===== src/rtl/restoring_divider_4_bit_pkg.sv =====
// Shared definitions for the restoring divider: controller state encoding
// and the default operand width.
package restoring_divider_4_bit_pkg;

   localparam int DEFAULT_WIDTH = 4;

   typedef enum logic [1:0] {
      STATE_IDLE   = 2'd0,
      STATE_RUN    = 2'd1,
      STATE_FINISH = 2'd2
   } state_t;

endpackage


===== src/rtl/restoring_divider_4_bit_subtractor.sv =====
// Combinational ripple-borrow subtractor: DIFF = A - B - B_in, built as a
// chain of full subtractors; B_out is the borrow out of the top bit.
module ripple_borrow_subtractor #(
   parameter int WIDTH = 4
) (
   input  logic [WIDTH-1:0] A,
   input  logic [WIDTH-1:0] B,
   input  logic             B_in,
   output logic [WIDTH-1:0] DIFF,
   output logic             B_out
);

   logic [WIDTH:0] borrow;

   assign borrow[0] = B_in;

   // Each stage borrows when its minuend bit cannot cover subtrahend plus incoming borrow.
   for (genvar i = 0; i < WIDTH; i++) begin : g_stage
      assign DIFF[i]     = A[i] ^ B[i] ^ borrow[i];
      assign borrow[i+1] = (~A[i] & B[i]) | (~(A[i] ^ B[i]) & borrow[i]);
   end

   assign B_out = borrow[WIDTH];

endmodule


===== src/rtl/restoring_divider_4_bit.sv =====
// Sequential unsigned restoring divider producing one quotient bit per clock,
// with a start/done handshake and a sticky divide-by-zero result flag.
module restoring_divider_4_bit
   import restoring_divider_4_bit_pkg::*;
#(
   parameter int WIDTH = DEFAULT_WIDTH
) (
   input  logic             clk,
   input  logic             rst,
   input  logic             start,
   input  logic [WIDTH-1:0] DIVIDEND,
   input  logic [WIDTH-1:0] DIVISOR,
   output logic [WIDTH-1:0] QUOTIENT,
   output logic [WIDTH-1:0] REMAINDER,
   output logic             busy,
   output logic             done,
   output logic             DIV_BY_ZERO
);

   localparam int CNT_W = $clog2(WIDTH + 1);

   state_t           state;
   state_t           next_state;
   logic [CNT_W-1:0] cnt;
   logic [WIDTH:0]   rem_reg;
   logic [WIDTH-1:0] quo_reg;
   logic [WIDTH-1:0] div_reg;
   logic [WIDTH:0]   shifted_rem;
   logic [WIDTH:0]   trial_diff;
   logic [WIDTH:0]   next_rem;
   logic [WIDTH-1:0] next_quo;
   logic             trial_borrow;
   logic             accept;
   logic             last_iter;

   // {R,Q} shifted left by one: the quotient MSB moves into the remainder LSB.
   assign shifted_rem = (rem_reg << 1) | {{WIDTH{1'b0}}, quo_reg[WIDTH-1]};

   ripple_borrow_subtractor #(
      .WIDTH (WIDTH + 1)
   ) u_trial_sub (
      .A     (shifted_rem),
      .B     ({1'b0, div_reg}),
      .B_in  (1'b0),
      .DIFF  (trial_diff),
      .B_out (trial_borrow)
   );

   assign next_rem = trial_borrow ? shifted_rem : trial_diff;
   assign next_quo = {quo_reg[WIDTH-2:0], ~trial_borrow};

   always_ff @(posedge clk or posedge rst) begin
      if (rst) begin
         state <= STATE_IDLE;
      end else begin
         state <= next_state;
      end
   end

   // FINISH accepts a new start exactly like IDLE, enabling back-to-back divisions.
   always_comb begin
      next_state = state;
      accept     = 1'b0;
      last_iter  = 1'b0;
      busy       = 1'b0;
      done       = 1'b0;
      case (state)
         STATE_IDLE, STATE_FINISH: begin
            done = (state == STATE_FINISH);
            if (start) begin
               accept     = 1'b1;
               next_state = (DIVISOR == '0) ? STATE_FINISH : STATE_RUN;
            end else begin
               next_state = STATE_IDLE;
            end
         end
         STATE_RUN: begin
            busy      = 1'b1;
            last_iter = (cnt == CNT_W'(WIDTH - 1));
            if (last_iter) begin
               next_state = STATE_FINISH;
            end
         end
         default: next_state = STATE_IDLE;
      endcase
   end

   // Results load only on the edge entering FINISH, so partial values never leak out.
   always_ff @(posedge clk or posedge rst) begin
      if (rst) begin
         cnt         <= '0;
         rem_reg     <= '0;
         quo_reg     <= '0;
         div_reg     <= '0;
         QUOTIENT    <= '0;
         REMAINDER   <= '0;
         DIV_BY_ZERO <= 1'b0;
      end else if (accept) begin
         cnt     <= '0;
         rem_reg <= '0;
         quo_reg <= DIVIDEND;
         div_reg <= DIVISOR;
         if (DIVISOR == '0) begin
            QUOTIENT    <= '1;
            REMAINDER   <= DIVIDEND;
            DIV_BY_ZERO <= 1'b1;
         end
      end else if (state == STATE_RUN) begin
         cnt     <= cnt + CNT_W'(1);
         rem_reg <= next_rem;
         quo_reg <= next_quo;
         if (last_iter) begin
            QUOTIENT    <= next_quo;
            REMAINDER   <= next_rem[WIDTH-1:0];
            DIV_BY_ZERO <= 1'b0;
         end
      end
   end

endmodule


===== config.mk =====
export PLATFORM = ihp-sg13g2
export DESIGN_NAME = restoring_divider_4_bit
export DESIGN_NICKNAME = d
export VERILOG_FILES = /design/src/rtl/restoring_divider_4_bit_pkg.sv /design/src/rtl/restoring_divider_4_bit_subtractor.sv /design/src/rtl/restoring_divider_4_bit.sv
export SDC_FILE = /design/constraint.sdc
export NUM_CORES = 1
export LEC_CHECK = 0
export BUFFER_PORTS_ARGS = -buffer_cell sg13g2_buf_2
export CORE_MARGIN = 18
export CORE_UTILIZATION = 40
export CTS_BUF_LIST = sg13g2_buf_8
export CTS_CLUSTER_DIAMETER = 200
export DETAILED_ROUTE_END_ITERATION = 12
export SLEW_MARGIN = 10
export SYNTH_ARGS = -nofsm -noshare
export SYNTH_HDL_FRONTEND = slang
export SYNTH_SLANG_ARGS = --single-unit

===== constraint.sdc =====
create_clock -name clk -period 1.1 [get_ports clk]
set_input_delay 0.11 -clock clk [delete_from_list [all_inputs] [get_ports clk]]
set_output_delay 0.11 -clock clk [all_outputs]
set_load 0.1 [all_outputs]

==> results of run 1 <==
per-stage QoR:
stage,cells,setup slack [ns],cell area [um^2]
finish,220,-0.0757,3100
global route,220,-0.140,3100
CTS,211,-0.0686,3010
detailed placement,204,-0.0761,2870
global placement,204,-0.00895,2870
floorplan,156,0.00498,2480
logic make-up (layout without fill, tap and decap cells):
group | count (synthesis) | after routing | synth area share, %
XOR/XNOR | 3 | 3 | 1.76
buffers and inverters | 22 | 86 | 6.23
multiplexers | 2 | 2 | 1.47
AND/OR/NAND/NOR | 57 | 57 | 20.9
flip-flops | 26 | 26 | 51.4
AO/OA/AOI/OAI | 46 | 46 | 18.2
metal layers:
| metal | global-route usage, % | vias to the layer above | wire [um] |
|---|---|---|---|
| Metal1 | - | 684 | - |
| Metal2 | 14.3 | 593 | 2740 |
| Metal4 | 0 | 0 | 181 |
| Metal3 | 8.39 | 28 | 2170 |
| Metal5 | 0 | - | 0 |
area by class of cell:
cell class | instances | area [um^2] | area share (%)
clock buffers | 5 | 118 | 3.80
clock inverters | 2 | 10.9 | 0.351
inverters | 17 | 105 | 3.39
multi-input cells | 108 | 1070 | 34.5
flip-flops and latches | 26 | 1280 | 41.3
repair buffers | 62 | 517 | 16.7
power by group through the flow:
stage / combinational, mW / sequential [mW] / clock, mW
after floorplan: 1.16 / 2.49 / 0
after global routing: 2.47 / 2.12 / 0.606
after global placement: 2.08 / 2.06 / 0
final: 2.28 / 2.08 / 0.568
after CTS: 2.18 / 2.06 / 0.578
after detailed placement: 2.14 / 2.08 / 0
worst register-to-register path, delay by kind of cell, from the launching register on:
family                 cells  stage delay, ns
AND/OR/NAND/NOR            3            0.30
buffers and inverters      2            0.25
flip-flops                 1            0.19
AO/OA/AOI/OAI              2            0.30
worst max path at each step:
stage / to / slack [ns] / from
finish: rem_reg[3] / -0.08 / rem_reg[0]
detailed placement: REMAINDER[3] / -0.08 / rem_reg[0]
global route: REMAINDER[3] / -0.14 / quo_reg[3]
floorplan: quo_reg[2] / 0.005 / state[1]
CTS: REMAINDER[3] / -0.07 / rem_reg[0]
global placement: REMAINDER[3] / -0.009 / rem_reg[0]
cell usage after synthesis (all sizes together):
| cell type | instances | share of area, % |
|---|---|---|
| inv | 17 | 4.2 |
| nor3 | 3 | 1.4 |
| o21ai | 23 | 8.4 |
| and2 | 4 | 1.5 |
| nor2b | 7 | 2.7 |
| nor4 | 1 | 0.44 |
| dfrbpq | 26 | 51 |
| nand2b | 7 | 3.0 |
| a21oi | 9 | 3.3 |
| xor2 | 3 | 1.8 |
| mux2 | 2 | 1.5 |
| and4 | 1 | 0.59 |
| nand4 | 3 | 1.3 |
| nand2 | 16 | 4.8 |
| buf | 5 | 2.1 |
| nor2 | 7 | 2.1 |
| nand3 | 5 | 1.8 |
| a21o | 3 | 1.5 |
| or2 | 2 | 0.73 |
| a22oi | 10 | 4.4 |
| a221oi | 1 | 0.59 |
| or3 | 1 | 0.51 |
what timing repair did:
action	CTS	global route
hold buffers	0	0
cloned	0	0
setup endpoints to repair	7	13
resized for setup	2	9
setup buffers	0	9
pin swaps	4	14
==> metrics.cfg, run 1 <==
[global_route]
grt_use_total_pct=5.50
antenna_found_initial=0
overflow=0
grt_max_degree=9
grt_pass1_wl_um=7880
grt_pass1_vias=1324

[worst_setup_path]
cp-start-kind=register
rr_worst_depth=7
cp_top_family=compound AO/OA/AOI/OAI gates
rrSetupSlack_ns=-0.08
crit_required_ns=1.12
cp.depth=7
slowest_delay_ns=0.23
cp.buffers_inverters=2
r2r_start=rem_reg[0]
path_cells=nor2b_2 -> a21oi_1 -> a221oi_1 -> buf_2 -> buf_1 -> nand4_1 -> nand4_1
critPathSlowestCell=a221oi_1
critPathMaxFanout=6
rr_endpoint=rem_reg[3]
path_class=register to register
cp-end-kind=register
cp_common_cell=nand4_1
cp.arrival_ns=1.19

[logic_synthesis]
syn_nets=167
yosysWarnings=1
ys_seq_elements=26
synth.yosys.seq_area_share_pct=51.4
syn_avg_cell_area_um2=15.9
synth_cell_types=28
netlist_area_um2=2480
syn_inst=156

[routing]
first_pass_iters=4
drt.antenna.violating_nets=0
via_count=1305
drt-total-wl_um=5080
wl_per_cell_um=23.1
via_per_inst=5.93
drc_errors=0
dr.first_iter.drc_count=103

[timing]
finalWorstSetupSlack_ns=-0.0757
slew_headroom_pct=88.6
finalMaxSlewViolations=0
rsz0062_at_grt=yes
finalHoldViolCount=0
hold_ws_ns=0.134
setup_tns_ns=-0.361
min_period_over_period_pct=107
fin_skew_ns=0.00288
setup_viol=8
drv_fanout=0
worstMarginPinSlew_ns=0.287
period_minus_slack_ns=1.18
fmax_mhz=851

[pwr]
ir_drop_mv=13.1
p_sw_mw=1.91
finalPower_mw=4.93
power.leakage_nw=191
swShare_pct=38.7
pwr-share-comb_pct=46.4
clockPowerShare_pct=11.5
seqPwrFrac_pct=42.1
cellPowerDensity_nw_per_um2=1590
power.internal_mw=3.02

[cts]
tritoncts=done
clock_path_buffers=2
htree_levels=2
path_clk_slew_ns=0.03
cts.sink_count=26
cts_made_buffers=5
clock_latency_ns=0.14
clockRootBuffer=buf_8

[floorplan]
core_um2=5910
dieHeight_um=115
tap_cells=0
die_w_um=115
rows=20
io-pin-count=22
initial_core_util_pct=41.9
die_area_um2=13200

[status]
status=finished, violations left
violations=setup timing

[worst_hold_path]
worstHoldStart=DIVISOR[2]
holdPathEnd=div_reg[2]
min_path_type=input pin to register
min_path_cells=3

[cells_and_area]
fin_util_pct=52.4
antenna_cells=0
drive_gt1_share_pct=21.4
fin_nets=231
nFillCells=354
syn2layout_area_growth_pct=25.2
final_common_cell=buf_1
final_cell_mix=buf_1 (36), buf_2 (24), dfrbpq_1 (23), o21ai_1 (23), inv_1 (16)

[place]
io_buffers=21
place_congestion=0.457
dpl.hpwl_um=3950

[flow_run]
drv_cap=0

Power figures use the tool's default switching activity.
==> run 2: changes to the inputs <==
--- a/config.mk
+++ b/config.mk
@@ -6,7 +6,7 @@
 export NUM_CORES = 1
 export LEC_CHECK = 0
 export BUFFER_PORTS_ARGS = -buffer_cell sg13g2_buf_2
-export CORE_MARGIN = 18
+export CORE_MARGIN = 25
 export CORE_UTILIZATION = 40
 export CTS_BUF_LIST = sg13g2_buf_8
 export CTS_CLUSTER_DIAMETER = 200
==> run 2 against run 1 <==
The flow still finishes with violations (setup timing); first-iteration DRC count fell by 17%; cell count fell by 3.6%; clock power barely moved; critical path depth did not move; die area rose by 26%; worst setup slack got worse by 0.0092 ns; non-clock buffer count fell by 8; critical endpoint is now REMAINDER[1]; largest cell class unchanged; largest power group unchanged.
==> metrics.cfg, run 2 (synthesis gave the netlist of run 1 again) <==
[floorplan]
initial_core_util_pct=41.9  ; unchanged
io-pin-count=22  ; unchanged
tap_cells=0  ; unchanged
die_w_um=129  ; was 115 um
dieHeight_um=129  ; was 115 um
die_area_um2=16600  ; was 13200 um^2
rows=20  ; unchanged
core_um2=5910  ; unchanged

[worst_setup_path]
cp-start-kind=register  ; unchanged
cp_common_cell=o21ai_1  ; was nand4_1
crit_end=REMAINDER[1]  ; was rem_reg[3]
rrSetupSlack_ns=-0.08  ; about the same
crit_required_ns=1.11  ; was 1.12 ns
rr_endpoint=REMAINDER[1]  ; was rem_reg[3]
slowest_delay_ns=0.22  ; was 0.23 ns
path_class=register to register  ; unchanged
r2r_start=rem_reg[0]  ; unchanged
critPathMaxFanout=3  ; was 6
crit_start=rem_reg[0]  ; unchanged
cp.arrival_ns=1.19  ; about the same
critPathSlowestCell=a221oi_1  ; unchanged
cp-end-kind=register  ; unchanged
rr_worst_depth=7  ; unchanged
path_cells=nor2b_2 -> a21oi_2 -> a221oi_1 -> buf_1 -> o21ai_1 -> xor2_1 -> o21ai_1  ; was nor2b_2 -> a21oi_1 -> a221oi_1 -> buf_2 -> buf_1 -> nand4_1 -> nand4_1

[cells_and_area]
final_cell_mix=buf_1 (29), dfrbpq_1 (24), buf_2 (24)  ; was buf_1 (36), buf_2 (24), dfrbpq_1 (23), o21ai_1 (23), inv_1 (16)
syn2layout_area_growth_pct=22.0  ; was 25.2%
antenna_cells=0  ; unchanged
final_cell_area_um2=3020  ; was 3100 um^2
fin_util_pct=51.1  ; was 52.4%
drive_gt1_share_pct=20.8  ; was 21.4%
final_common_cell=buf_1  ; unchanged
fin_nets=223  ; was 231

[routing]
drc_errors=0  ; unchanged
drt.antenna.violating_nets=0  ; unchanged
wl_metal2_um=2790  ; was 2740 um
dr.first_iter.drc_count=85  ; was 103
first_pass_iters=4  ; unchanged
wl_per_cell_um=23.6  ; was 23.1 um
wl_metal3_um=2030  ; was 2170 um
via_per_inst=6.08  ; was 5.93
metal4WireLength_um=179  ; was 181 um
drt-total-wl_um=5000  ; was 5080 um
via_count=1290  ; was 1305
top_layer=Metal4  ; unchanged

[cts]
cts.sink_count=26  ; unchanged
path_clk_slew_ns=0.03  ; about the same
clock_latency_ns=0.14  ; about the same
clock_path_buffers=2  ; unchanged
tritoncts=done  ; unchanged
clockRootBuffer=buf_8  ; unchanged
htree_levels=2  ; unchanged
hold_buffers=0  ; unchanged
cts_made_buffers=5  ; unchanged

[timing]
setup_viol=8  ; unchanged
fin_skew_ns=0.00274  ; was 0.00288 ns
finalMaxSlewViolations=0  ; unchanged
hold_ws_ns=0.139  ; was 0.134 ns
setup_tns_ns=-0.438  ; was -0.361 ns
worstMarginPinSlew_ns=0.224  ; was 0.287 ns
finalHoldViolCount=0  ; unchanged
rsz0062_at_grt=yes  ; unchanged
finalWorstSetupSlack_ns=-0.0849  ; was -0.0757 ns
drv_fanout=0  ; unchanged
fmax_mhz=844  ; was 851 MHz
min_period_over_period_pct=108  ; was 107%
slew_headroom_pct=91.1  ; was 88.6%
period_minus_slack_ns=1.18  ; about the same

[status]
violations=setup timing  ; unchanged
status=finished, violations left  ; unchanged

[worst_hold_path]
min_path_type=input pin to register  ; unchanged

[pwr]
power.leakage_nw=197  ; was 191 nW
ir_drop_mv=25.1  ; was 13.1 mV
cellPowerDensity_nw_per_um2=1620  ; was 1590 nW/um^2

[global_route]
grt_pass1_wl_um=8080  ; was 7880 um
antenna_found_initial=0  ; unchanged
grt_use_total_pct=4.39  ; was 5.50%
grt_pass1_vias=1307  ; was 1324
grt_max_degree=9  ; unchanged
overflow=0  ; unchanged

[place]
post-place-ws_ns=-0.114  ; was -0.0761 ns
io_buffers=21  ; unchanged
dpl.hpwl_um=4010  ; was 3950 um
place_congestion=0.452  ; was 0.457
place_area_um2=2820  ; was 2870 um^2

[flow_run]
drv_cap=0  ; unchanged

-- run 2: what timing repair did --
| action | 4_1_cts | 5_1_grt |
|---|---|---|
| setup buffers | 1 | 4 |
| pin swaps | 6 | 9 |
| setup endpoints to repair | 8 | 15 |
| resized for setup | 2 | 7 |
-- run 2: worst min-delay path by stage --
stage                   end  slack, ns    startpoint  cells after the start
2_1_floorplan    div_reg[1]       0.21    DIVISOR[1]                      2
3_3_place_gp   REMAINDER[3]       0.27  REMAINDER[3]                      2
3_5_place_dp   REMAINDER[3]       0.28  REMAINDER[3]                      2
4_1_cts          div_reg[2]       0.13    DIVISOR[2]                      3
5_1_grt          div_reg[2]       0.16    DIVISOR[2]                      3
6_report         div_reg[2]       0.14    DIVISOR[2]                      3
-- run 2: power breakdown --
part / internal, mW / switching (mW) / total, mW
sequential: 1.88 / 0.203 / 2.08
clock: 0.341 / 0.224 / 0.566
combinational: 0.797 / 1.45 / 2.25
total: 3.02 / 1.88 / 4.90
-- run 2: worst max-delay path: cells and delay by family (launching register included) --
| kind | cells | cell delay (ns) |
|---|---|---|
| compound gates | 4 | 0.49 |
| flops | 1 | 0.19 |
| buf+inv | 1 | 0.12 |
| simple gates | 1 | 0.12 |
| xor+xnor | 1 | 0.13 |
-- run 2: layout make-up --
| type | count | area, um^2 |
|---|---|---|
| repair buffers | 54 | 443 |
| multi-input cells | 108 | 1070 |
| fillers | 346 | 2890 |
| clock inverters | 2 | 10.9 |
| inverters | 17 | 103 |
| flip-flops and latches | 26 | 1280 |
| clock buffers | 5 | 118 |
-- run 2: stage by stage --
| step | std cells | total power, mW |
|---|---|---|
| after floorplan | 156 | 3.66 |
| after global placement | 200 | 4.12 |
| after detailed placement | 200 | 4.18 |
| after CTS | 208 | 4.79 |
| after global routing | 212 | 5.21 |
| final | 212 | 4.90 |
-- run 2: routing by layer --
metal	GRT usage (%)	vias up
Metal1	-	667
Metal2	11.6	586
Metal3	6.54	37
Metal4	0	0
Metal5	0	-
==> run 3: changes to the inputs <==
--- a/config.mk
+++ b/config.mk
@@ -7,7 +7,7 @@
 export LEC_CHECK = 0
 export BUFFER_PORTS_ARGS = -buffer_cell sg13g2_buf_2
 export CORE_MARGIN = 25
-export CORE_UTILIZATION = 40
+export CORE_UTILIZATION = 41
 export CTS_BUF_LIST = sg13g2_buf_8
 export CTS_CLUSTER_DIAMETER = 200
 export DETAILED_ROUTE_END_ITERATION = 12
==> run 3 against run 2 <==
The run still ends with setup timing unresolved; first-iteration DRC count rose by 42%; final area rose by 0.42%; combinational power barely moved; die area fell by 1.5%; clock power rose by 3%; register-to-register slack barely moved; utilization rose by 0.85 points; worst setup slack improved by 0.015 ns; sequential share of layout area fell by 0.24 points; power rose by 0.41%; worst hold slack got worse by 0.0013 ns; cell count rose by 1.4%; largest cell class unchanged; largest power group unchanged.
==> metrics.cfg, run 3 (synthesis gave the netlist of run 1 again) <==
[global_route]
use_metal4_pct=0.145  ; was 0%
use_metal3_pct=6.85  ; was 6.54%
busiest_layer=Metal2  ; unchanged
antenna_found_initial=0  ; unchanged
use_metal2_pct=11.9  ; was 11.6%
grt_use_total_pct=4.58  ; was 4.39%
grt_pass1_wl_um=8300  ; was 8080 um
overflow=0  ; unchanged
grt_max_degree=9  ; unchanged
grt_pass1_vias=1327  ; was 1307

[timing]
period_minus_slack_ns=1.17  ; was 1.18 ns
slew_headroom_pct=90.7  ; was 91.1%
fin_skew_ns=0.00271  ; was 0.00274 ns
finalMaxSlewViolations=0  ; unchanged
hold_ws_ns=0.138  ; was 0.139 ns
drv_fanout=0  ; unchanged
fmax_mhz=855  ; was 844 MHz
finalHoldViolCount=0  ; unchanged
setup_viol=6  ; was 8
rsz0062_at_grt=yes  ; unchanged
min_period_over_period_pct=106  ; was 108%
worstMarginPinSlew_ns=0.232  ; was 0.224 ns
finalWorstSetupSlack_ns=-0.0702  ; was -0.0849 ns

[pwr]
power.leakage_nw=191  ; was 197 nW
cellPowerDensity_nw_per_um2=1620  ; about the same
ir_drop_mv=17.3  ; was 25.1 mV
finalPower_mw=4.92  ; was 4.90 mW

[cts]
tritoncts=done  ; unchanged
clock_latency_ns=0.14  ; about the same
cts.sink_count=26  ; unchanged
clock_path_buffers=2  ; unchanged
cts_made_buffers=5  ; unchanged
htree_levels=2  ; unchanged
path_clk_slew_ns=0.03  ; about the same
clockRootBuffer=buf_8  ; unchanged

[routing]
via_per_inst=6.14  ; was 6.08
drc_errors=0  ; unchanged
drt.antenna.violating_nets=0  ; unchanged
wl_per_cell_um=24.0  ; was 23.6 um
first_pass_iters=4  ; unchanged
drt-total-wl_um=5160  ; was 5000 um
dr.first_iter.drc_count=121  ; was 85
via_count=1321  ; was 1290

[worst_setup_path]
cp.arrival_ns=1.20  ; was 1.19 ns
cp.buffers_inverters=2  ; was 1
crit_required_ns=1.13  ; was 1.11 ns
slowest_delay_ns=0.19  ; was 0.22 ns
path_cells=nor2b_2 -> a21oi_2 -> a221oi_1 -> buf_2 -> buf_1 -> o21ai_1 -> o21ai_1 -> o21ai_1  ; was nor2b_2 -> a21oi_2 -> a221oi_1 -> buf_1 -> o21ai_1 -> xor2_1 -> o21ai_1
cp-start-kind=register  ; unchanged
rrSetupSlack_ns=-0.07  ; was -0.08 ns
cp_top_family=compound AO/OA/AOI/OAI gates  ; unchanged
critPathMaxFanout=6  ; was 3
path_class=register to register  ; unchanged
critPathSlowestCell=dfrbpq_1  ; was a221oi_1
cp-end-kind=register  ; unchanged
cp_common_cell=o21ai_1  ; unchanged

[cells_and_area]
fin_nets=226  ; was 223
nFillCells=346  ; unchanged
multi_input_area_um2=1070  ; about the same
syn2layout_area_growth_pct=22.5  ; was 22.0%
antenna_cells=0  ; unchanged
final_cell_mix=buf_1 (31), buf_2 (26), dfrbpq_1 (25)  ; was buf_1 (29), dfrbpq_1 (24), buf_2 (24)
seq_area_um2=1280  ; about the same
final_common_cell=buf_1  ; unchanged
fin_util_pct=51.9  ; was 51.1%
drive_gt1_share_pct=20.0  ; was 20.8%

[place]
io_buffers=21  ; unchanged
place_congestion=0.503  ; was 0.452
dpl.hpwl_um=4050  ; was 4010 um

[floorplan]
die_area_um2=16300  ; was 16600 um^2
die_w_um=128  ; was 129 um
core_um2=5840  ; was 5910 um^2
io-pin-count=22  ; unchanged
tap_cells=0  ; unchanged
initial_core_util_pct=42.4  ; was 41.9%
dieHeight_um=128  ; was 129 um
rows=20  ; unchanged

[flow_run]
drv_cap=0  ; unchanged

[worst_hold_path]
min_path_type=input pin to register  ; unchanged

[status]
status=finished, violations left  ; unchanged
violations=setup timing  ; unchanged

-- run 3: cell count changes in the layout (fill, tap and decap cells not counted) --
cell / before / now
buf_4: 1 / 0
nor2_2: 2 / 1
buf_2: 24 / 26
dfrbpq_2: 2 / 1
dfrbpq_1: 24 / 25
nor2_1: 5 / 6
buf_1: 29 / 31
-- run 3: routing by layer --
metal   wire length (um)  share of wire (%)
Metal2              2830                 55
Metal3              2180                 42
Metal4               147                2.9
Metal5                 0                  0
-- run 3: where the power goes --
| group | total [mW] | internal (mW) | switching [mW] |
|---|---|---|---|
| Combinational | 2.24 | 0.792 | 1.45 |
| Sequential | 2.09 | 1.88 | 0.213 |
| Clock | 0.583 | 0.341 | 0.241 |
| Total | 4.92 | 3.01 | 1.91 |
-- run 3: stage by stage --
stage / worst slack [ns] / instance area (um^2) / std cells / TNS, ns
after floorplan: 0.00498 / 2480 / 156 / 0
after global placement: -0.00139 / 2830 / 200 / -0.00139
after detailed placement: -0.0630 / 2830 / 200 / -0.173
after CTS: -0.0419 / 2980 / 210 / -0.128
after global routing: -0.185 / 3030 / 215 / -0.898
final: -0.0702 / 3030 / 215 / -0.275
-- run 3: worst register-to-register path: stages (launching register included) --
cell and delay (ns):
dfrbpq_1 0.19, nor2b_2 0.13, a21oi_2 0.07, a221oi_1 0.19, buf_2 0.16, buf_1 0.08, o21ai_1 0.07, o21ai_1 0.11
o21ai_1 0.07
-- run 3: repair_timing --
item,CTS,global route
setup buffers,3,5
hold buffers,0,0
pin swaps,4,6
setup endpoints to repair,7,11
resized for setup,0,5
-- run 3: path summary, 6_finish.rpt --
kind,start,to,cells past startpoint
max in group asynchronous,rst,quo_reg[1],3
max reg2reg,rem_reg[0],REMAINDER[3],8
min in group asynchronous,rst,cnt[1],2
min,DIVISOR[2],div_reg[2],3
min reg2reg,REMAINDER[3],REMAINDER[3],2
max,rem_reg[0],REMAINDER[3],8
-- run 3: area by class of cell --
type	count	area share, %
clock buffer	5	3.89
timing repair buffer	57	15.2
inverter	17	3.41
sequential	26	42.0
multi-input combinational	108	35.1
clock inverter	2	0.359
